<file path="src/rtl/gyro_axis_conditioner.sv">
// Zero-rate calibration, offset correction, deadband and saturating integration for PmodGYRO x/y/z rates.
// Define GYRO_COND_DEADBAND_EN to enable the deadband stage; otherwise rate is the saturated corrected value.
module gyro_axis_conditioner #(
  parameter int CAL_SHIFT = 4,
  parameter int DEADBAND  = 16,
  parameter int ANGLE_W   = 24
) (
  input  logic                clk,
  input  logic                rst,
  input  logic                in_valid,
  input  logic [15:0]         x_in,
  input  logic [15:0]         y_in,
  input  logic [15:0]         z_in,
  input  logic                recal,
  output logic                out_valid,
  output logic [15:0]         x_rate,
  output logic [15:0]         y_rate,
  output logic [15:0]         z_rate,
  output logic [ANGLE_W-1:0]  x_angle,
  output logic [ANGLE_W-1:0]  y_angle,
  output logic [ANGLE_W-1:0]  z_angle,
  output logic                calibrated
);

  localparam int SUM_W = 16 + CAL_SHIFT;
  localparam logic [CAL_SHIFT-1:0] LAST_COUNT = '1;

  typedef enum logic {CAL, RUN} state_t;

  state_t              state;
  logic [CAL_SHIFT-1:0] count;

  logic [15:0]        sample    [3];
  logic [15:0]        offset    [3];
  logic [15:0]        rate_q    [3];
  logic [15:0]        rate_nxt  [3];
  logic [15:0]        sat       [3];
  logic [15:0]        cal_off   [3];
  logic [16:0]        diff      [3];
  logic [SUM_W-1:0]   sum       [3];
  logic [SUM_W-1:0]   sum_nxt   [3];
  logic [SUM_W-1:0]   avg       [3];
  logic [ANGLE_W-1:0] angle_q   [3];
  logic [ANGLE_W-1:0] angle_nxt [3];
  logic [ANGLE_W:0]   angle_sum [3];
`ifdef GYRO_COND_DEADBAND_EN
  logic [16:0]        mag       [3];
`endif

  assign sample[0] = x_in;
  assign sample[1] = y_in;
  assign sample[2] = z_in;

  // Corrected rate is clamped to 16 bits before deadband; the angle adds one guard bit to detect overflow.
  always_comb begin
    for (int i = 0; i < 3; i++) begin
      diff[i] = {sample[i][15], sample[i]} - {offset[i][15], offset[i]};
      case (diff[i][16:15])
        2'b01:   sat[i] = 16'h7FFF;
        2'b10:   sat[i] = 16'h8000;
        default: sat[i] = diff[i][15:0];
      endcase
`ifdef GYRO_COND_DEADBAND_EN
      mag[i] = sat[i][15] ? (17'd0 - {sat[i][15], sat[i]}) : {1'b0, sat[i]};
      rate_nxt[i] = (mag[i] <= 17'(DEADBAND)) ? 16'h0000 : sat[i];
`else
      rate_nxt[i] = sat[i];
`endif
      angle_sum[i] = {angle_q[i][ANGLE_W-1], angle_q[i]}
                   + {{(ANGLE_W-15){rate_nxt[i][15]}}, rate_nxt[i]};
      case (angle_sum[i][ANGLE_W:ANGLE_W-1])
        2'b01:   angle_nxt[i] = {1'b0, {(ANGLE_W-1){1'b1}}};
        2'b10:   angle_nxt[i] = {1'b1, {(ANGLE_W-1){1'b0}}};
        default: angle_nxt[i] = angle_sum[i][ANGLE_W-1:0];
      endcase
      sum_nxt[i] = sum[i] + {{CAL_SHIFT{sample[i][15]}}, sample[i]};
      avg[i]     = SUM_W'($signed(sum_nxt[i]) >>> CAL_SHIFT);
      cal_off[i] = avg[i][15:0];
    end
  end

  // Offsets survive recal so the old correction stays in place until the new average is known.
  always_ff @(posedge clk) begin
    if (rst) begin
      state      <= CAL;
      count      <= '0;
      out_valid  <= 1'b0;
      calibrated <= 1'b0;
      for (int i = 0; i < 3; i++) begin
        sum[i]     <= '0;
        offset[i]  <= '0;
        rate_q[i]  <= '0;
        angle_q[i] <= '0;
      end
    end else if (recal) begin
      state      <= CAL;
      count      <= '0;
      out_valid  <= 1'b0;
      calibrated <= 1'b0;
      for (int i = 0; i < 3; i++) begin
        sum[i]     <= '0;
        rate_q[i]  <= '0;
        angle_q[i] <= '0;
      end
    end else begin
      out_valid <= 1'b0;
      case (state)
        CAL: begin
          if (in_valid) begin
            count <= count + 1'b1;
            if (count == LAST_COUNT) begin
              state      <= RUN;
              calibrated <= 1'b1;
              for (int i = 0; i < 3; i++) begin
                offset[i] <= cal_off[i];
                sum[i]    <= '0;
              end
            end else begin
              for (int i = 0; i < 3; i++) sum[i] <= sum_nxt[i];
            end
          end
        end
        RUN: begin
          if (in_valid) begin
            out_valid <= 1'b1;
            for (int i = 0; i < 3; i++) begin
              rate_q[i]  <= rate_nxt[i];
              angle_q[i] <= angle_nxt[i];
            end
          end
        end
        default: state <= CAL;
      endcase
    end
  end

  assign x_rate  = rate_q[0];
  assign y_rate  = rate_q[1];
  assign z_rate  = rate_q[2];
  assign x_angle = angle_q[0];
  assign y_angle = angle_q[1];
  assign z_angle = angle_q[2];

endmodule

</file>
<file path="config.mk">
export PLATFORM = asap7
export DESIGN_NAME = gyro_axis_conditioner
export DESIGN_NICKNAME = d
export VERILOG_FILES = /design/src/rtl/gyro_axis_conditioner.sv
export SDC_FILE = /design/constraint.sdc
export NUM_CORES = 1
export LEC_CHECK = 0
export ABC_CLOCK_PERIOD_IN_PS = 3220
export BUFFER_PORTS_ARGS = -buffer_cell BUFx4_ASAP7_75t_R
export CAP_MARGIN = 15
export CORE_MARGIN = 1.5
export CORE_UTILIZATION = 50
export CORNER = WC
export CTS_CLUSTER_DIAMETER = 25
export DETAILED_ROUTE_END_ITERATION = 10
export PLACE_DENSITY_LB_ADDON = 0.1
export REMOVE_ABC_BUFFERS = 1
export SETUP_SLACK_MARGIN = 20.0
export SLEW_MARGIN = 10
export SYNTH_ARGS = -nofsm -noshare
export SYNTH_HDL_FRONTEND = slang
export SYNTH_SLANG_ARGS = --single-unit
</file>
<file path="constraint.sdc">
# times in ps, capacitances in fF
create_clock -name clk -period 3220 [get_ports clk]
set_input_delay 966 -clock clk [delete_from_list [all_inputs] [get_ports clk]]
set_output_delay 966 -clock clk [all_outputs]
set_load 5 [all_outputs]
</file>
<file path="asap7_excerpts/config.mk">
# From asap7/config.mk (excerpt)
# The design's config.mk overrides what is set with ?=.
export DONT_USE_CELLS          = *x1p*_ASAP7* *xp*_ASAP7*
export DONT_USE_CELLS          += SDF* ICG*
export MIN_ROUTING_LAYER       ?= M2
export MIN_CLK_ROUTING_LAYER   ?= M4
export MAX_ROUTING_LAYER       ?= M7
</file>
<file path="asap7_excerpts/tech.lef">
# From asap7/lef/asap7_tech_1x_201209.lef (excerpt)
LAYER M1
  TYPE ROUTING ;
  DIRECTION VERTICAL ;
  PITCH 0.036 ;
  WIDTH 0.018 ;
END M1
LAYER M2
  TYPE ROUTING ;
  DIRECTION HORIZONTAL ;
  WIDTH 0.018 ;
  PITCH 0.045 0.036 ;
END M2
LAYER M3
  TYPE ROUTING ;
  DIRECTION VERTICAL ;
  PITCH 0.036 ;
  WIDTH 0.018 ;
END M3
LAYER M4
  TYPE ROUTING ;
  DIRECTION HORIZONTAL ;
  PITCH 0.048 ;
  WIDTH 0.024 ;
END M4
LAYER M5
  TYPE ROUTING ;
  DIRECTION VERTICAL ;
  PITCH 0.048 ;
  WIDTH 0.024 ;
END M5
LAYER M6
  TYPE ROUTING ;
  DIRECTION HORIZONTAL ;
  PITCH 0.064 ;
  WIDTH 0.032 ;
END M6
LAYER M7
  TYPE ROUTING ;
  DIRECTION VERTICAL ;
  PITCH 0.064 ;
  WIDTH 0.032 ;
  TYPE ROUTING ;
  DIRECTION VERTICAL ;
END M7
# From asap7/lef/asap7sc7p5t_28_R_1x_220121a.lef (excerpt)
SITE asap7sc7p5t
  CLASS CORE ;
  SIZE 0.054 BY 0.270 ;
END asap7sc7p5t
</file>
<file path="asap7_excerpts/setRC.tcl">
# From asap7/setRC.tcl (excerpt)
# Resistance in kohm and capacitance in fF, per um of wire. Final timing uses extracted values instead.
set_layer_rc -layer M2 -resistance 4.62311E-02 -capacitance 1.84542E-01
set_layer_rc -layer M3 -resistance 3.63251E-02 -capacitance 1.53955E-01
set_layer_rc -layer M4 -resistance 2.03083E-02 -capacitance 1.89434E-01
set_layer_rc -layer M5 -resistance 1.93005E-02 -capacitance 1.71593E-01
set_layer_rc -layer M6 -resistance 1.18619E-02 -capacitance 1.76146E-01
set_layer_rc -layer M7 -resistance 1.25311E-02 -capacitance 1.47030E-01
set_wire_rc -signal -resistance 3.23151E-02 -capacitance 1.73323E-01
set_wire_rc -clock -resistance 5.13971E-02 -capacitance 1.44549E-01
</file>
<file path="asap7_excerpts/cells.lib">
/* Parts of the Liberty data used for synthesis and timing (excerpt, values as in the source).
   Cells: for some kinds of gate, the type with the most instances after synthesis (run 1). Some
   cells of the worst setup path after layout (run 1) are included. Delay tables are given for some
   arcs of that path, cut to the rows and columns near its slews and loads. Where several tables fit
   an arc's edges, the slowest sets its delay; tables that set no delay on this path are left out.
   The other tables are samples, cut to their first index points. All files have the units and
   conditions of the first. Other cells, attributes and tables are omitted. */
/* asap7/lib/NLDM/asap7sc7p5t_AO_RVT_SS_nldm_211120.lib.gz */
library (asap7sc7p5t_AO_RVT_SS_nldm_211120) {
  delay_model : table_lookup;
  capacitive_load_unit (1,ff);
  leakage_power_unit : "1pW";
  time_unit : "1ps";
  voltage_unit : "1V";
  nom_temperature : 100;
  nom_voltage : 0.63;
  operating_conditions (PVT_0P63V_100C) {
    process : 1;
    temperature : 100;
    voltage : 0.63;
  }
  lu_table_template (delay_template_7x7_x1) {
    variable_1 : input_net_transition;
    variable_2 : total_output_net_capacitance;
  }
  cell (AO21x1_ASAP7_75t_R) {
    area : 0.08748;
    leakage_power () {
      value : 1595.57;
    }
    pin (Y) {
      direction : output;
      function : "(A1 * A2) + (B)";
    }
    pin (A1) {
      direction : input;
      capacitance : 0.514506;
    }
    pin (A2) {
      direction : input;
      capacitance : 0.528252;
    }
    pin (B) {
      direction : input;
      capacitance : 0.529141;
    }
  }
  cell (AOI22x1_ASAP7_75t_R) {
    area : 0.1458;
    pin (Y) {
      direction : output;
      function : "(!A1 * !B1) + (!A1 * !B2) + (!A2 * !B1) + (!A2 * !B2)";
      timing () {
        related_pin : "B1";
        timing_sense : negative_unate;
        timing_type : combinational;
        when : "(!A1 * A2 * B2)";
        cell_rise (delay_template_7x7_x1) {
          index_1 ("10, 20, 40");
          index_2 ("0.72, 1.44, 2.88");
          values ( \
            "19.529, 24.1511, 33.3162", \
            "22.141, 26.7896, 35.9567", \
            "26.8379, 31.8662, 41.0859" \
          );
        }
      }
    }
    pin (A1) {
      direction : input;
      capacitance : 0.987656;
    }
    pin (A2) {
      direction : input;
      capacitance : 1.12209;
    }
    pin (B1) {
      direction : input;
      capacitance : 0.901128;
    }
    pin (B2) {
      direction : input;
      capacitance : 1.03835;
    }
  }
}
/* asap7/lib/NLDM/asap7sc7p5t_INVBUF_RVT_SS_nldm_220122.lib.gz */
library (asap7sc7p5t_INVBUF_RVT_SS_nldm_211120) {
  lu_table_template (delay_template_7x7_x1) {
    variable_1 : input_net_transition;
    variable_2 : total_output_net_capacitance;
  }
  cell (BUFx2_ASAP7_75t_R) {
    area : 0.0729;
    pin (Y) {
      direction : output;
      function : "A";
      timing () {
        related_pin : "A";
        timing_sense : positive_unate;
        timing_type : combinational;
        cell_fall (delay_template_7x7_x1) {
          index_1 ("80, 160, 320");
          index_2 ("11.52, 23.04");
          values ( \
            "78.8034, 106.827", \
            "94.6481, 122.853", \
            "115.247, 143.56" \
          );
        }
      }
    }
    pin (A) {
      direction : input;
      capacitance : 0.5065;
    }
  }
  cell (INVx1_ASAP7_75t_R) {
    area : 0.04374;
    leakage_power () {
      value : 707.158;
    }
    pin (Y) {
      direction : output;
      function : "!A";
    }
    pin (A) {
      direction : input;
      capacitance : 0.578766;
    }
  }
}
/* asap7/lib/NLDM/asap7sc7p5t_SEQ_RVT_SS_nldm_220123.lib */
library (asap7sc7p5t_SEQ_RVT_SS_nldm_220123) {
  power_lut_template (passive_power_template_7x1) {
    variable_1 : input_transition_time;
  }
  cell (DFFHQNx1_ASAP7_75t_R) {
    area : 0.2916;
    leakage_power () {
      value : 3148.24;
    }
    pin (QN) {
      direction : output;
      function : "IQN";
    }
    pin (CLK) {
      direction : input;
      capacitance : 0.446638;
      internal_power () {
        when : "(!D * !QN)";
        fall_power (passive_power_template_7x1) {
          index_1 ("5, 10, 20");
          values ( \
            "0.451302, 0.449199, 0.445102" \
          );
        }
      }
    }
    pin (D) {
      direction : input;
      capacitance : 0.524726;
    }
    ff (IQN,IQNN) {
      clocked_on : "CLK";
      next_state : "!D";
    }
  }
}
/* asap7/lib/NLDM/asap7sc7p5t_SIMPLE_RVT_SS_nldm_211120.lib.gz */
library (asap7sc7p5t_SIMPLE_RVT_SS_nldm_211120) {
  lu_table_template (delay_template_7x7_x1) {
    variable_1 : input_net_transition;
    variable_2 : total_output_net_capacitance;
  }
  cell (AND2x2_ASAP7_75t_R) {
    area : 0.08748;
    pin (Y) {
      direction : output;
      function : "(A * B)";
      timing () {
        related_pin : "B";
        timing_sense : positive_unate;
        timing_type : combinational;
        cell_fall (delay_template_7x7_x1) {
          index_1 ("80, 160");
          index_2 ("1.44, 2.88, 5.76, 11.52");
          values ( \
            "52.0512, 57.0897, 65.2995, 79.9126", \
            "67.3305, 72.7524, 81.4372, 96.4364" \
          );
        }
      }
    }
    pin (A) {
      direction : input;
      capacitance : 0.447496;
    }
    pin (B) {
      direction : input;
      capacitance : 0.490388;
    }
  }
  cell (FAx1_ASAP7_75t_R) {
    area : 0.20412;
    pin (CON) {
      direction : output;
      function : "(!A * !B) + (!A * !CI) + (!B * !CI)";
      timing () {
        related_pin : "CI";
        timing_sense : negative_unate;
        timing_type : combinational;
        when : "(!A * B)";
        cell_rise (delay_template_7x7_x1) {
          index_1 ("10, 20, 40, 80");
          index_2 ("0.72, 1.44");
          values ( \
            "29.31, 38.8267", \
            "32.0129, 41.5366", \
            "38.159, 47.5405", \
            "48.9991, 60.1423" \
          );
        }
      }
    }
    pin (SN) {
      direction : output;
      function : "(A * B * !CI) + (A * !B * CI) + (!A * B * CI) + (!A * !B * !CI)";
    }
    pin (A) {
      direction : input;
      capacitance : 1.68142;
    }
    pin (B) {
      direction : input;
      capacitance : 1.83977;
    }
    pin (CI) {
      direction : input;
      capacitance : 1.3961;
    }
  }
  cell (NOR2x1_ASAP7_75t_R) {
    area : 0.08748;
    pin (Y) {
      direction : output;
      function : "(!A * !B)";
      timing () {
        related_pin : "B";
        timing_sense : negative_unate;
        timing_type : combinational;
        cell_fall (delay_template_7x7_x1) {
          index_1 ("160, 320");
          index_2 ("5.76, 11.52, 23.04");
          values ( \
            "87.6635, 122.453, 178.686", \
            "120.683, 169.392, 239.551" \
          );
        }
      }
    }
    pin (A) {
      direction : input;
      capacitance : 0.940205;
    }
    pin (B) {
      direction : input;
      capacitance : 0.955654;
    }
  }
  cell (OR3x1_ASAP7_75t_R) {
    area : 0.08748;
    leakage_power () {
      value : 1201.74;
    }
    pin (Y) {
      direction : output;
      function : "(A) + (B) + (C)";
    }
    pin (A) {
      direction : input;
      capacitance : 0.549179;
    }
    pin (B) {
      direction : input;
      capacitance : 0.510903;
    }
    pin (C) {
      direction : input;
      capacitance : 0.511424;
    }
  }
  cell (XOR2x2_ASAP7_75t_R) {
    area : 0.16038;
    pin (Y) {
      direction : output;
      function : "(A * !B) + (!A * B)";
      timing () {
        related_pin : "B";
        timing_sense : negative_unate;
        timing_type : combinational;
        when : "A";
        cell_rise (delay_template_7x7_x1) {
          index_1 ("20, 40");
          index_2 ("1.44, 2.88, 5.76");
          values ( \
            "53.2917, 59.2748, 69.5745", \
            "59.9333, 65.8999, 76.2168" \
          );
        }
      }
    }
    pin (A) {
      direction : input;
      capacitance : 0.847255;
    }
    pin (B) {
      direction : input;
      capacitance : 0.901156;
    }
  }
}
</file>
### Yosys cells after proc, flatten, opt, wreduce, memory -nomap -nowiden

Memories as Yosys holds them, arrays and structs flattened.
Index checks and enable logic that the tools add are counted.

| cells by class | value |
|---|---|
| add/subtract/negate cells | 10 |
| equality and inequality tests | 13 |
| muxes and demuxes | 53 |
| bitwise operators | 25 |
| reduce and logical (&&, ||, !) cells | 3 |

Operator list:

| kind | number |
|---|---|
| $mux W20 | 9 |
| $mux W16 | 9 |
| $mux W24 | 6 |
| $pmux W24 S2 | 3 |
| $pmux W16 S2 | 3 |
| $add A24 B16 Y25 | 3 |
| $add A20 B20 Y20 | 3 |
| $sub A16 B16 Y17 | 3 |
| $or A1 B1 Y1 | 24 |
| $mux W1 | 23 |
| $eq A2 B1 Y1 const B | 6 |
| $eq A2 B2 Y1 const B | 6 |
| $add A4 B1 Y4 const B | 1 |
| $eq A4 B4 Y1 const B | 1 |
| $reduce_and A3 Y1 | 1 |
| $reduce_and A2 Y1 | 1 |
| $reduce_or A2 Y1 | 1 |
| $not A1 Y1 | 1 |

| word-level totals | value |
|---|---|
| flip-flop bits (word level) | 7 |
| RAM bits | 228 |
| input port bits | 52 |
| output and inout port bits | 122 |
| logic and storage cells | 112 |
| memories | 4 |

Memories:

| memory | depth | bits a word | rd ports | clocked after memory_dff | wr ports | line | RTL |
|---|---|---|---|---|---|---|---|
| angle_q | 3 | 24 | 3 | 0 | 3 | 43 | `logic [ANGLE_W-1:0] angle_q [3];` |
| sum | 3 | 20 | 3 | 0 | 3 | 40 | `logic [SUM_W-1:0] sum [3];` |
| offset | 3 | 16 | 3 | 0 | 3 | 34 | `logic [15:0] offset [3];` |
| rate_q | 3 | 16 | 3 | 0 | 3 | 35 | `logic [15:0] rate_q [3];` |

### Logic depth before layout (Yosys ltp)

Gate-level depths: netlist (run 1).

| logic depth | value |
|---|---|
| depth after elaboration | 9 |
| mapped depth | 28 |
| gate-level depth less buffers | 25 |

### Least setup slack after synthesis (run 1)

OpenSTA, ideal clock, no wires.

| timing | value |
|---|---|
| kind | input to register |
| from | in x_in[4] |
| to | mem angle_q[0][17] |
| library setup time | 9.2 ps |
| arrival time | 2369.6 ps |
| data required time | 3210.8 ps |
| setup slack | 841.2 ps |
| stages on the path | 26 |
| path buffers | 3 |
| path through | BUFx3 > XOR2x2 > AND2x2 > AND3x1 > BUFx3 > OAI21x1 > NAND2x1 > INVx1 > FAx1 > OR2x2 > BUFx2 > AND5x1 > OR4x1 > XNOR2x1 > OR4x1 > OA31x2 > OA211x2 > OR5x1 > AOI22x1 > FAx1 > AOI21x1 > AND2x2 > AND3x1 > AO21x1 > OR5x1 > OA21x2 |

RTL lines:

| item | line | RTL |
|---|---|---|
| start, declared | 11 | `input logic [15:0] x_in,` |
| end, declared | 43 |  |

### Use of the excerpt's cells after synthesis (run 1)

Instances and area:

| library cell | number | total area (um^2) |
|---|---|---|
| INVx1 | 289 | 12.641 |
| DFFHQNx1 | 235 | 68.526 |
| AO21x1 | 196 | 17.146 |
| OR3x1 | 196 | 17.146 |
| BUFx2 | 166 | 12.101 |
| AND2x2 | 139 | 12.160 |
| XOR2x2 | 81 | 12.991 |
| NOR2x1 | 50 | 4.374 |
| FAx1 | 19 | 3.878 |
| AOI22x1 | 11 | 1.604 |
| types not in the excerpt (43) | 1386 | 172.277 |
| total | 2768 | 334.844 |

### Slew, load and delay along the final worst setup path (run 1)

With extracted wires. A load is pins plus wire; the timer also models wire resistance, so a delay can differ from the table's value at that load.

| launch | value |
|---|---|
| kind | input to register |
| arrival at the input port | 966.0 ps |

Arcs:

| library cell | pins | edges | wire delay to the input (ps) | input slew (ps) | fanout | load capacitance (fF) | arc delay (ps) |
|---|---|---|---|---|---|---|---|
| BUFx4 | A to Y | fall to fall | 0.1 | 0.2 | 8 | 5.47 | 42.9 |
| XOR2x2 | B to Y | fall to rise | 0.9 | 27.5 | 5 | 3.66 | 64.5 |
| AND2x2 | A to Y | rise to rise | 0.1 | 36.2 | 2 | 1.37 | 36.0 |
| AND3x1 | A to Y | rise to rise | 0.1 | 18.1 | 7 | 6.42 | 74.7 |
| OAI21x1 | A1 to Y | rise to fall | 1.0 | 102.3 | 5 | 3.66 | 44.8 |
| NAND2x1 | B to Y | fall to rise | 0.2 | 54.6 | 4 | 3.23 | 46.3 |
| INVx1 | A to Y | rise to fall | 0.3 | 61.5 | 2 | 2.11 | 32.9 |
| FAx1 | CI to CON | fall to rise | 0.1 | 36.4 | 1 | 0.67 | 36.4 |
| BUFx2 | A to Y | rise to rise | 0.0 | 67.1 | 31 | 25.99 | 118.8 |
| NOR2x1 | B to Y | rise to fall | 1.1 | 204.5 | 10 | 7.55 | 108.2 |
| BUFx2 | A to Y | fall to fall | 1.6 | 125.2 | 16 | 11.69 | 87.2 |
| OR2x2 | B to Y | fall to fall | 2.2 | 71.0 | 1 | 0.69 | 49.9 |
| [... 5 more ...] | - | - | - | - | - | - | - |
| AO221x1 | A2 to Y | fall to fall | 0.1 | 27.5 | 1 | 0.85 | 50.5 |
| OA211x2 | A1 to Y | fall to fall | 0.1 | 20.2 | 5 | 3.86 | 61.3 |
| OR5x1 | D to Y | fall to fall | 0.9 | 37.6 | 1 | 1.02 | 78.4 |
| AOI22x1 | B1 to Y | fall to rise | 0.1 | 30.5 | 1 | 1.49 | 29.8 |
| FAx1 | CI to CON | rise to fall | 0.1 | 58.3 | 6 | 5.30 | 78.8 |
| FAx1 | CON to SN | fall to rise | 0.0 | 152.2 | 5 | 4.61 | 101.5 |
| AOI21x1 | A2 to Y | rise to fall | 0.4 | 231.1 | 12 | 9.52 | 99.0 |
| AND2x2 | B to Y | fall to fall | 2.6 | 140.0 | 5 | 3.19 | 69.7 |
| AND3x1 | C to Y | fall to fall | 0.1 | 30.0 | 1 | 0.71 | 30.7 |
| AO21x1 | B to Y | fall to fall | 0.1 | 13.4 | 1 | 0.52 | 32.1 |
| OR5x1 | E to Y | fall to fall | 0.0 | 13.3 | 1 | 0.65 | 71.7 |
| OA21x2 | B to Y | fall to fall | 0.0 | 28.6 | 1 | 0.57 | 30.6 |

| at the end point | value |
|---|---|
| arrival time | 2678.3 ps |
| data required time | 3330.6 ps |
| setup slack | 652.3 ps |

==> results of run 1 <==
-- registers in the layout (all words and copies together), names as in the netlist --
name	cells
rate_q	48
offset	48
angle_q	72
out_valid	1
calibrated	1
count	4
sum	60
state	1
-- metal layers --
| layer | global-route usage [%] | wire length, microns | share of wire, % | vias to the layer above |
|---|---|---|---|---|
| M5 | 1.98 | 228 | 2.8 | 4 |
| M2 | 27.1 | 3200 | 39 | 14493 |
| M1 | - | - | - | 9902 |
| M6 | 0 | 0 | 0 | 4 |
| M7 | 0.0738 | 8 | 0.098 | - |
| M4 | 1.81 | 696 | 8.5 | 184 |
| M3 | 23.5 | 4010 | 49 | 1409 |
-- Yosys cell counts, types with 8 or more instances --
library cell,number
INVx1,289
DFFHQNx1,235
AO21x1,196
OR3x1,196
XNOR2x2,167
BUFx2,166
OAI21x1,144
AND2x2,139
OA21x2,123
NAND2x1,119
AND3x1,115
OR2x2,85
XOR2x2,81
AO221x1,80
MAJx2,65
OA211x2,62
NOR2x1,50
AND4x1,44
OR4x1,42
AOI21x1,41
AO22x1,34
AO32x1,34
OAI22x1,33
OA31x2,21
FAx1,19
AO211x2,17
AND5x1,16
AO31x2,15
AOI211x1,13
OR5x1,13
OA22x2,12
AOI22x1,11
AOI221x1,10
BUFx3,10
BUFx6f,10
AO22x2,9
NOR3x1,8
-- through the flow --
stage	setup WS (ps)	cell area [sq um]	std cells	power (mW)	hold WS, ps
floorplan	314	320	2579	0.143	74.5
global placement	587	346	3015	0.153	76.8
detailed placement	554	346	3015	0.154	77.0
CTS	682	353	3042	0.209	77.7
global route	613	353	3042	0.214	79.7
finish	652	353	3042	0.208	77.0
-- cells by family (layout without fill, tap and decap cells) --
group,Yosys count,in the layout,synth area share (%)
adders and majority gates,84,84,3.71
xor gates and xnor gates,255,255,12.2
buffers and inverters,479,515,8.31
DFF,235,235,20.5
AOI/OAI and AO/OA,878,878,32.4
and+or+nand+nor,837,837,22.8
-- worst max-delay path, stage by stage --
cell and delay, ps:
BUFx4 43, XOR2x2 64, AND2x2 36, AND3x1 75, OAI21x1 45, NAND2x1 46
INVx1 33, FAx1 36, BUFx2 119, NOR2x1 108, BUFx2 87, OR2x2 50
AO221x1 46, OA21x2 35, AO21x1 46, AO21x1 45, OR3x1 51, AO221x1 51
OA211x2 61, OR5x1 78, AOI22x1 30, FAx1 180, AOI21x1 99, AND2x2 70
AND3x1 31, AO21x1 32, OR5x1 72, OA21x2 31
-- area by class of cell --
type	instances	area, sq um	area share [%]
timing repair buffer	198	19.6	5.56
multi-input combinational	2054	239	67.7
clock inverter	4	0.321	0.0910
tap	238	6.94	1.97
clock buffer	23	5.85	1.66
inverter	290	12.8	3.63
sequential	235	68.5	19.4
-- final timing paths --
check	startpoint	end	cells past startpoint
max	x_in[6]	angle_q[0][17]$_SDFFCE_PN0P_	28
min	sum[0][2]$_SDFFCE_PN0P_	sum[0][2]$_SDFFCE_PN0P_	1
max reg2reg	offset[0][12]$_SDFFCE_PN0P_	angle_q[0][17]$_SDFFCE_PN0P_	27
min reg2reg	sum[0][2]$_SDFFCE_PN0P_	sum[0][2]$_SDFFCE_PN0P_	1
-- report_power, final --
part / internal, mW / switching (mW) / leakage [nW]
Sequential: 0.0732 / 0.00454 / 598
Clock: 0.0298 / 0.0261 / 129
Combinational: 0.0359 / 0.0338 / 3990
==> run_results.csv, run 1 <==
group,metric,value,unit
status,status,"finished, final reports clean",
timing,finalClockSkew,15.0,ps
place,dp_hpwl,6200,microns
timing,worst_pin_slew,251,ps
timing,max_freq,389,MHz
setup_path,critPathLaunchType,"primary input",
floorplan,die_h,28.9,microns
yosys,netlist_area,335,sq um
run,cap_violations,0,
detailed_routing,drt_first_iter_violations,701,
cts,postCtsSetupBuffers,0,
setup_path,r2r_slack,1422,ps
yosys,synth_top_area_share,20.5,%
detailed_routing,wl_per_cell,2.68,microns
timing,slew_viol_final,0,
floorplan,placeableCoreArea,663,sq um
floorplan,initial_core_util,50.5,%
yosys,ys_seq_area_share,20.5,%
yosys,syn_area_per_cell,0.121,sq um
yosys,async_flop_share,0,%
setup_path,end_kind,"register",
yosys,synth_seq_cells,235,
yosys,synth_top_cells_by_area,"DFFHQNx1 (20%), XNOR2x2 (8.0%), AO21x1 (5.1%)",
power_and_ir_drop,vdd_drop_max,0.000378,V
setup_path,worstPathMaxFanout,31,
final_layout,syn2layout_area_growth,5.28,%
floorplan,pin_count,174,
cts,clk_latency,128,ps
setup_path,worst-setup-path-type,"primary input to register",
cts,clk_pin_slew,21,ps
timing,rsz0062_at_grt,"false",
worst_hold_path,hold_path.class,"register to register",
final_layout,final_cell_mix,"INVx1 (288), DFFHQNx1 (235), OR3x1 (196), AO21x1 (196), BUFx4 (173)",
detailed_routing,drc,0,
final_layout,fin_nets,2867,
cts,tritoncts,"done",
setup_path,cp_data_required_time,3331,ps
place,gp_congestion,0.605,
timing,hold_violations,0,
global_route,grt_use_total,11.3,%
power_and_ir_drop,leakage,4710,nW
detailed_routing,vias,25996,
floorplan,die_area,834,sq um
final_layout,n_fill_cell,3586,
detailed_routing,firstDrtPassIters,5,
timing,fin_tns_setup,0,ps
global_route,grt_overflow_total,0,
yosys,ys_dominant_reg_cell,"DFFHQNx1",
cts,clockRootBuffer,"BUFx8",
yosys,yosysTopAreaCell,"DFFHQNx1",
floorplan,chipWidth,28.9,microns
final_layout,fin_util,53.1,%
setup_path,critPathArrivalTime,2678,ps
timing,finalSetupViolCount,0,
timing,fin_crit_sh,79.7,%
cts,cts_hold_buf,0,
detailed_routing,drtAntennaViolNets,0,
yosys,yosysWarnings,1,
cts,clock_sinks,235,
final_layout,drive_gt1_share,37.4,%
timing,slew_headroom,21.6,%
cts,cts.htree.levels,1,
timing,period_minus_slack,2568,ps
global_route,grt_pass1_wl,12400,microns
yosys,syn_inst,2768,
yosys,synth.distinct_cells,53,
detailed_routing,viasPerCell,8.55,
detailed_routing,wl,8140,microns
floorplan,rows,95,
cts,cts_buffer_depth,3,
final_layout,num_antenna_cells,0,
cts,cts_made_buffers,17,
global_route,grt_max_degree,58,
place,io_buffers,173,
final_layout,layout_commonest_cell,"INVx1",
global_route,grt_pass1_vias,23238,
power_and_ir_drop,power_density,590,nW/um^2
cts,post_cts_resize_count,0,
Power figures use the tool's default switching activity.
==> inputs of run 2 (changes only) <==
- ABC_CLOCK_PERIOD_IN_PS: 3220 -> 2550
- clock period: 3220 -> 2550 ps (I/O delays scaled with it)
==> run 2 against run 1 <==
Against the previous run: die area unchanged; power up 32%; sequential cell count stayed put; combinational power is 25% higher; routed wire length grew 1.4%; clock power rose by 50%; largest power group unchanged.
==> run_results.csv, run 2 (synthesis results as in run 1) <==
group,metric,value,unit
status,status,"finished, final reports clean",
setup_path,r2r_end,"angle_q[0][21]$_SDFFCE_PN0P_",
detailed_routing,viasPerCell,8.56,
global_route,grt_max_degree,59,
timing,fin_tns_setup,0,ps
cts,clock_sinks,235,
floorplan,die_area,834,sq um
timing,slew_viol_final,0,
setup_path,worst-setup-path-type,"primary input to register",
place,dp_hpwl,6300,microns
cts,tritoncts,"done",
cts,cts_made_buffers,18,
detailed_routing,wl_m3,4050,microns
cts,cts_hold_buf,0,
run,cap_violations,0,
setup_path,worstRegToRegCells,26,
final_layout,num_antenna_cells,0,
final_layout,top_regs,"angle_q: 72 flops, sum: 60 flops",
worst_hold_path,hold_path.class,"register to register",
timing,finalSetupViolCount,0,
final_layout,drive_gt1_share,37.6,%
setup_path,worstPathMaxFanout,25,
cts,clk_pin_slew,21,ps
setup_path,r2r-start,"offset[0][1]$_SDFFCE_PN0P_",
floorplan,initial_core_util,50.5,%
cts,post_cts_resize_count,0,
cts,postCtsSetupBuffers,0,
setup_path,setup.worst_path.start,"x_in[4]",
final_layout,final_cells,3049,
cts,cts.htree.levels,1,
timing,rsz0062_at_grt,"false",
timing,worst_pin_slew,259,ps
power_and_ir_drop,power_density,774,nW/um^2
setup_path,crit_end,"angle_q[0][21]$_SDFFCE_PN0P_",
detailed_routing,drc,0,
global_route,grt_use_total,11.5,%
place,dpl_cell_area,347,sq um
setup_path,end_kind,"register",
detailed_routing,wl_m4,768,microns
worst_hold_path,hold_depth,1,
final_layout,syn2layout_area_growth,6.03,%
power_and_ir_drop,vdd_drop_max,0.000612,V
setup_path,critPathArrivalTime,2313,ps
final_layout,fin_nets,2870,
floorplan,placeableCoreArea,663,sq um
setup_path,critPathLaunchType,"primary input",
final_layout,final_cell_mix,"INVx1 (288), DFFHQNx1 (235), OR3x1 (196), AO21x1 (196), BUFx4 (173)",
floorplan,die_h,28.9,microns
cts,clockRootBuffer,"BUFx8",
global_route,grt_pass1_wl,12600,microns
timing,slew_headroom,19.0,%
power_and_ir_drop,leakage,4760,nW
final_layout,layout_commonest_cell,"INVx1",
detailed_routing,wl,8260,microns
floorplan,chipWidth,28.9,microns
floorplan,rows,95,
place,io_buffers,173,
place,dp.cells,3017,
detailed_routing,m2_length,3240,microns
detailed_routing,drt_first_iter_violations,788,
timing,period_minus_slack,2213,ps
timing,finalClockSkew,13.5,ps
final_layout,largest-register,"angle_q",
timing,hold_violations,0,
floorplan,pin_count,174,
cts,clk_latency,130,ps
timing,worst_hold_slack,78.2,ps
detailed_routing,wl_per_cell,2.71,microns
final_layout,largest_reg_flops,72,
detailed_routing,vias,26107,
detailed_routing,firstDrtPassIters,4,
timing,max_freq,452,MHz
global_route,grt_pass1_vias,23442,
final_layout,fin_util,53.5,%
detailed_routing,drtAntennaViolNets,0,
setup_path,cp_data_required_time,2650,ps
global_route,grt_overflow_total,0,
place,gp_congestion,0.596,
cts,cts_buffer_depth,3,
final_layout,final_area,355,sq um
timing,fin_crit_sh,86.8,%
setup_path,r2r_slack,894,ps
run 2: changes by cell type in the layout (fill, tap and decap cells not counted), sizes merged:
cell / change
INV: -1
BUF: +5
CKINVDC: +3
run 2: per-stage QoR:
| step | total power [mW] | worst slack (ps) |
|---|---|---|
| floorplan | 0.180 | -155 |
| global placement | 0.193 | 259 |
| detailed placement | 0.193 | 228 |
| CTS | 0.276 | 360 |
| global route | 0.283 | 302 |
| finish | 0.275 | 337 |
run 2: worst max-delay path, cell delays in order:
cell and delay [ps]:
BUFx4 45, XOR2x2 63, AND2x2 34, AND3x1 76
OAI21x1 46, NAND2x1 45, INVx1 33, FAx1 122
NOR2x1 91, BUFx2 90, OR4x1 52, AND3x1 58
XNOR2x2 77, OR3x1 55, OA31x2 38, OA211x2 69
OR5x1 78, AOI22x1 29, FAx1 67, BUFx2 55
AOI21x1 29, BUFx2 100, AND3x1 55, INVx1 13
OR3x1 43, OA211x2 55, NAND2x1 20
run 2: worst min path at each step:
| stage | startpoint | end | slack, ps |
|---|---|---|---|
| 5_1_grt | sum[0][31]$_SDFFCE_PN0P_ | sum[0][31]$_SDFFCE_PN0P_ | 80 |
| 3_3_place_gp | sum[0][41]$_SDFFCE_PN0P_ | sum[0][41]$_SDFFCE_PN0P_ | 77 |
| 2_1_floorplan | sum[0][31]$_SDFFCE_PN0P_ | sum[0][31]$_SDFFCE_PN0P_ | 74 |
| 6_report | sum[0][41]$_SDFFCE_PN0P_ | sum[0][41]$_SDFFCE_PN0P_ | 78 |
| 3_5_place_dp | sum[0][31]$_SDFFCE_PN0P_ | sum[0][31]$_SDFFCE_PN0P_ | 77 |
| 4_1_cts | sum[0][41]$_SDFFCE_PN0P_ | sum[0][41]$_SDFFCE_PN0P_ | 78 |
run 2: where the power goes:
group / internal [mW] / total (mW) / switching (mW)
Sequential: 0.0925 / 0.0989 / 0.00581
Clock: 0.0475 / 0.0839 / 0.0362
Combinational: 0.0454 / 0.0922 / 0.0428
Total: 0.185 / 0.275 / 0.0848
run 2: cell type report:
class | count | area [sq um]
clock buffers | 26 | 7.09
clock inverters | 6 | 1.34
fillers | 3570 | 308
inverters | 290 | 12.8
multi-input cells | 2054 | 239
flip-flops and latches | 235 | 68.5
well taps | 238 | 6.94
repair buffers | 200 | 19.9
run 2: per-layer routing:
metal / global-route usage [%] / part of all wire (%)
M2: 27.4 / 39
M3: 23.9 / 49
M6: 0.0147 / 0.012
M4: 2.39 / 9.3
M7: 0.0201 / 0.012
M5: 1.78 / 2.4
==> inputs of run 3 (changes only) <==
- REMOVE_ABC_BUFFERS: 1 -> default
==> run 3 against run 2 <==
Against the previous run: clock-buffer cell count is 3 lower; setup slack worse by 67 ps; utilization is 0.30 points lower; sequential share of layout area is 0.11 points higher; worst hold slack worse by 1.2 ps; via count is 1.1% higher; global-route usage is 0.23 points lower; highest routed layer is now M6; clock skew is 0.64 ps lower.
==> run_results.csv, run 3 (synthesis results as in run 1) <==
group,metric,value,unit
power_and_ir_drop,power_density,748,nW/um^2
power_and_ir_drop,p_sw,0.0829,mW
power_and_ir_drop,p_sw_share,31.4,%
timing,setup_ws,270,ps
global_route,grt_use_total,11.2,%
detailed_routing,wl_per_cell,2.68,microns
detailed_routing,m2_length,3520,microns
final_layout,fin_util,53.2,%
power_and_ir_drop,p_total,0.264,mW
floorplan,die_area,834,sq um
detailed_routing,firstDrtPassIters,6,
setup_path,critPathArrivalTime,2392,ps
power_and_ir_drop,pwr-share-comb,35.0,%
place,gp_congestion,0.592,
global_route,grt_max_degree,51,
detailed_routing,wl_m3,3680,microns
place,dp.cells,3012,
timing,worst_hold_slack,77.0,ps
setup_path,crit_family,"simple AND/OR/NAND/NOR gates",
timing,rsz0062_at_grt,"false",
setup_path,worst-setup-path-type,"primary input to register",
final_layout,layout_commonest_cell,"INVx1",
cts,cts_buffer_depth,3,
cts,clk_latency,126,ps
place,io_buffers,173,
detailed_routing,wl_m4,778,microns
cts,cts_hold_buf,0,
floorplan,initial_core_util,50.5,%
floorplan,pin_count,174,
power_and_ir_drop,p_seq_share,37.6,%
place,dpl_cell_area,346,sq um
power_and_ir_drop,clock_power_share,27.4,%
timing,period_minus_slack,2280,ps
final_layout,fin_nets,2864,
final_layout,largest_reg_flops,72,
status,status,"finished, final reports clean",
cts,postCtsSetupBuffers,0,
setup_path,worstPathMaxFanout,17,
setup_path,max_stage_delay,182,ps
detailed_routing,drc,0,
detailed_routing,drt_first_iter_violations,803,
detailed_routing,drtAntennaViolNets,0,
cts,post_cts_resize_count,0,
setup_path,path_buf_inv,2,
final_layout,final_cell_mix,"INVx1 (288), DFFHQNx1 (235), OR3x1 (196), AO21x1 (196), BUFx4 (173)",
setup_path,crit_slowest_cell,"FAx1",
global_route,grt_pass1_wl,12400,microns
setup_path,critPathLaunchType,"primary input",
timing,finalClockSkew,12.9,ps
power_and_ir_drop,internal_power,0.176,mW
timing,finalSetupViolCount,0,
setup_path,r2r_slack,832,ps
global_route,grt_busiest_layer,"M2",
final_layout,final_area,353,sq um
timing,hold_violations,0,
place,pre_cts_ws,167,ps
timing,slew_headroom,16.3,%
detailed_routing,wl,8160,microns
cts,clockRootBuffer,"BUFx8",
global_route,globalRoutem3Util,21.1,%
detailed_routing,vias,26386,
global_route,grt_pass1_vias,22815,
floorplan,chipWidth,28.9,microns
cts,tritoncts,"done",
setup_path,end_kind,"register",
final_layout,final_cells,3041,
cts,clk_pin_slew,24,ps
setup_path,critical_path.most_common_cell,"AND3x1",
final_layout,drive_gt1_share,37.4,%
power_and_ir_drop,vdd_drop_max,0.000439,V
yosys,synth_fp_nets,2839,
power_and_ir_drop,leakage,4710,nW
run,cap_violations,0,
floorplan,rows,95,
place,dp_hpwl,6280,microns
timing,worst_pin_slew,268,ps
final_layout,largest-register,"angle_q",
global_route,use_m2,30.2,%
final_layout,top_regs,"angle_q: 72 flops, sum: 60 flops",
global_route,grt_use_m4,2.05,%
timing,max_freq,439,MHz
global_route,grt_overflow_total,0,
floorplan,placeableCoreArea,663,sq um
final_layout,syn2layout_area_growth,5.43,%
cts,clock_sinks,235,
final_layout,n_fill_cell,3562,
timing,slew_viol_final,0,
timing,fin_crit_sh,89.4,%
cts,cts.htree.levels,1,
floorplan,die_h,28.9,microns
final_layout,num_antenna_cells,0,
worst_hold_path,hold_path.class,"register to register",
detailed_routing,viasPerCell,8.68,
timing,fin_tns_setup,0,ps
cts,cts_made_buffers,17,
setup_path,cp_data_required_time,2662,ps
[run 3: changes by cell type in the layout (fill, tap and decap cells not counted)]
cell          previous run  this run
BUFx10                   3         2
BUFx16f                 15        14
BUFx2                   23        18
BUFx24                   2         0
BUFx3                    3         2
BUFx4f                   2         4
BUFx5                    0         2
BUFx6f                   2         0
CKINVDCx10               1         0
CKINVDCx11               1         0
CKINVDCx5p33             0         1
INVx3                    2         3
INVx4                    1         0
INVx5                    1         2
[run 3: final timing paths]
path / startpoint / end / cells past startpoint
setup / recovery: x_in[6] / angle_q[0][17]$_SDFFCE_PN0P_ / 26
hold / removal: sum[0][21]$_SDFFCE_PN0P_ / sum[0][21]$_SDFFCE_PN0P_ / 1
hold reg to reg: sum[0][21]$_SDFFCE_PN0P_ / sum[0][21]$_SDFFCE_PN0P_ / 1
setup reg to reg: offset[0][1]$_SDFFCE_PN0P_ / angle_q[0][17]$_SDFFCE_PN0P_ / 25
[run 3: layout make-up]
| cell class | instances | area, sq um | share of cell area [%] |
|---|---|---|---|
| Tap cell | 238 | 6.94 | 1.97 |
| Timing Repair Buffer | 195 | 19.4 | 5.49 |
| Sequential cell | 235 | 68.5 | 19.4 |
| Clock buffer | 23 | 5.89 | 1.67 |
| Inverter | 290 | 12.8 | 3.62 |
| Multi-Input combinational cell | 2054 | 239 | 67.6 |
| Clock inverter | 6 | 1.04 | 0.293 |
[run 3: power groups by stage]
| stage | Clock (mW) | Combinational (mW) | Sequential (mW) |
|---|---|---|---|
| floorplan | 0 | 0.0840 | 0.0996 |
| global placement | 0 | 0.0909 | 0.102 |
| detailed placement | 0 | 0.0918 | 0.102 |
| CTS | 0.0734 | 0.0920 | 0.0992 |
| global route | 0.0761 | 0.0960 | 0.0995 |
| finish | 0.0724 | 0.0923 | 0.0992 |
[run 3: layer usage]
layer  share of wire [%]  up-vias
M1                     -     9900
M2                    43    14719
M3                    45     1591
M4                   9.5      172
M5                   2.1        4
M6                 0.061        0
M7                     0        -
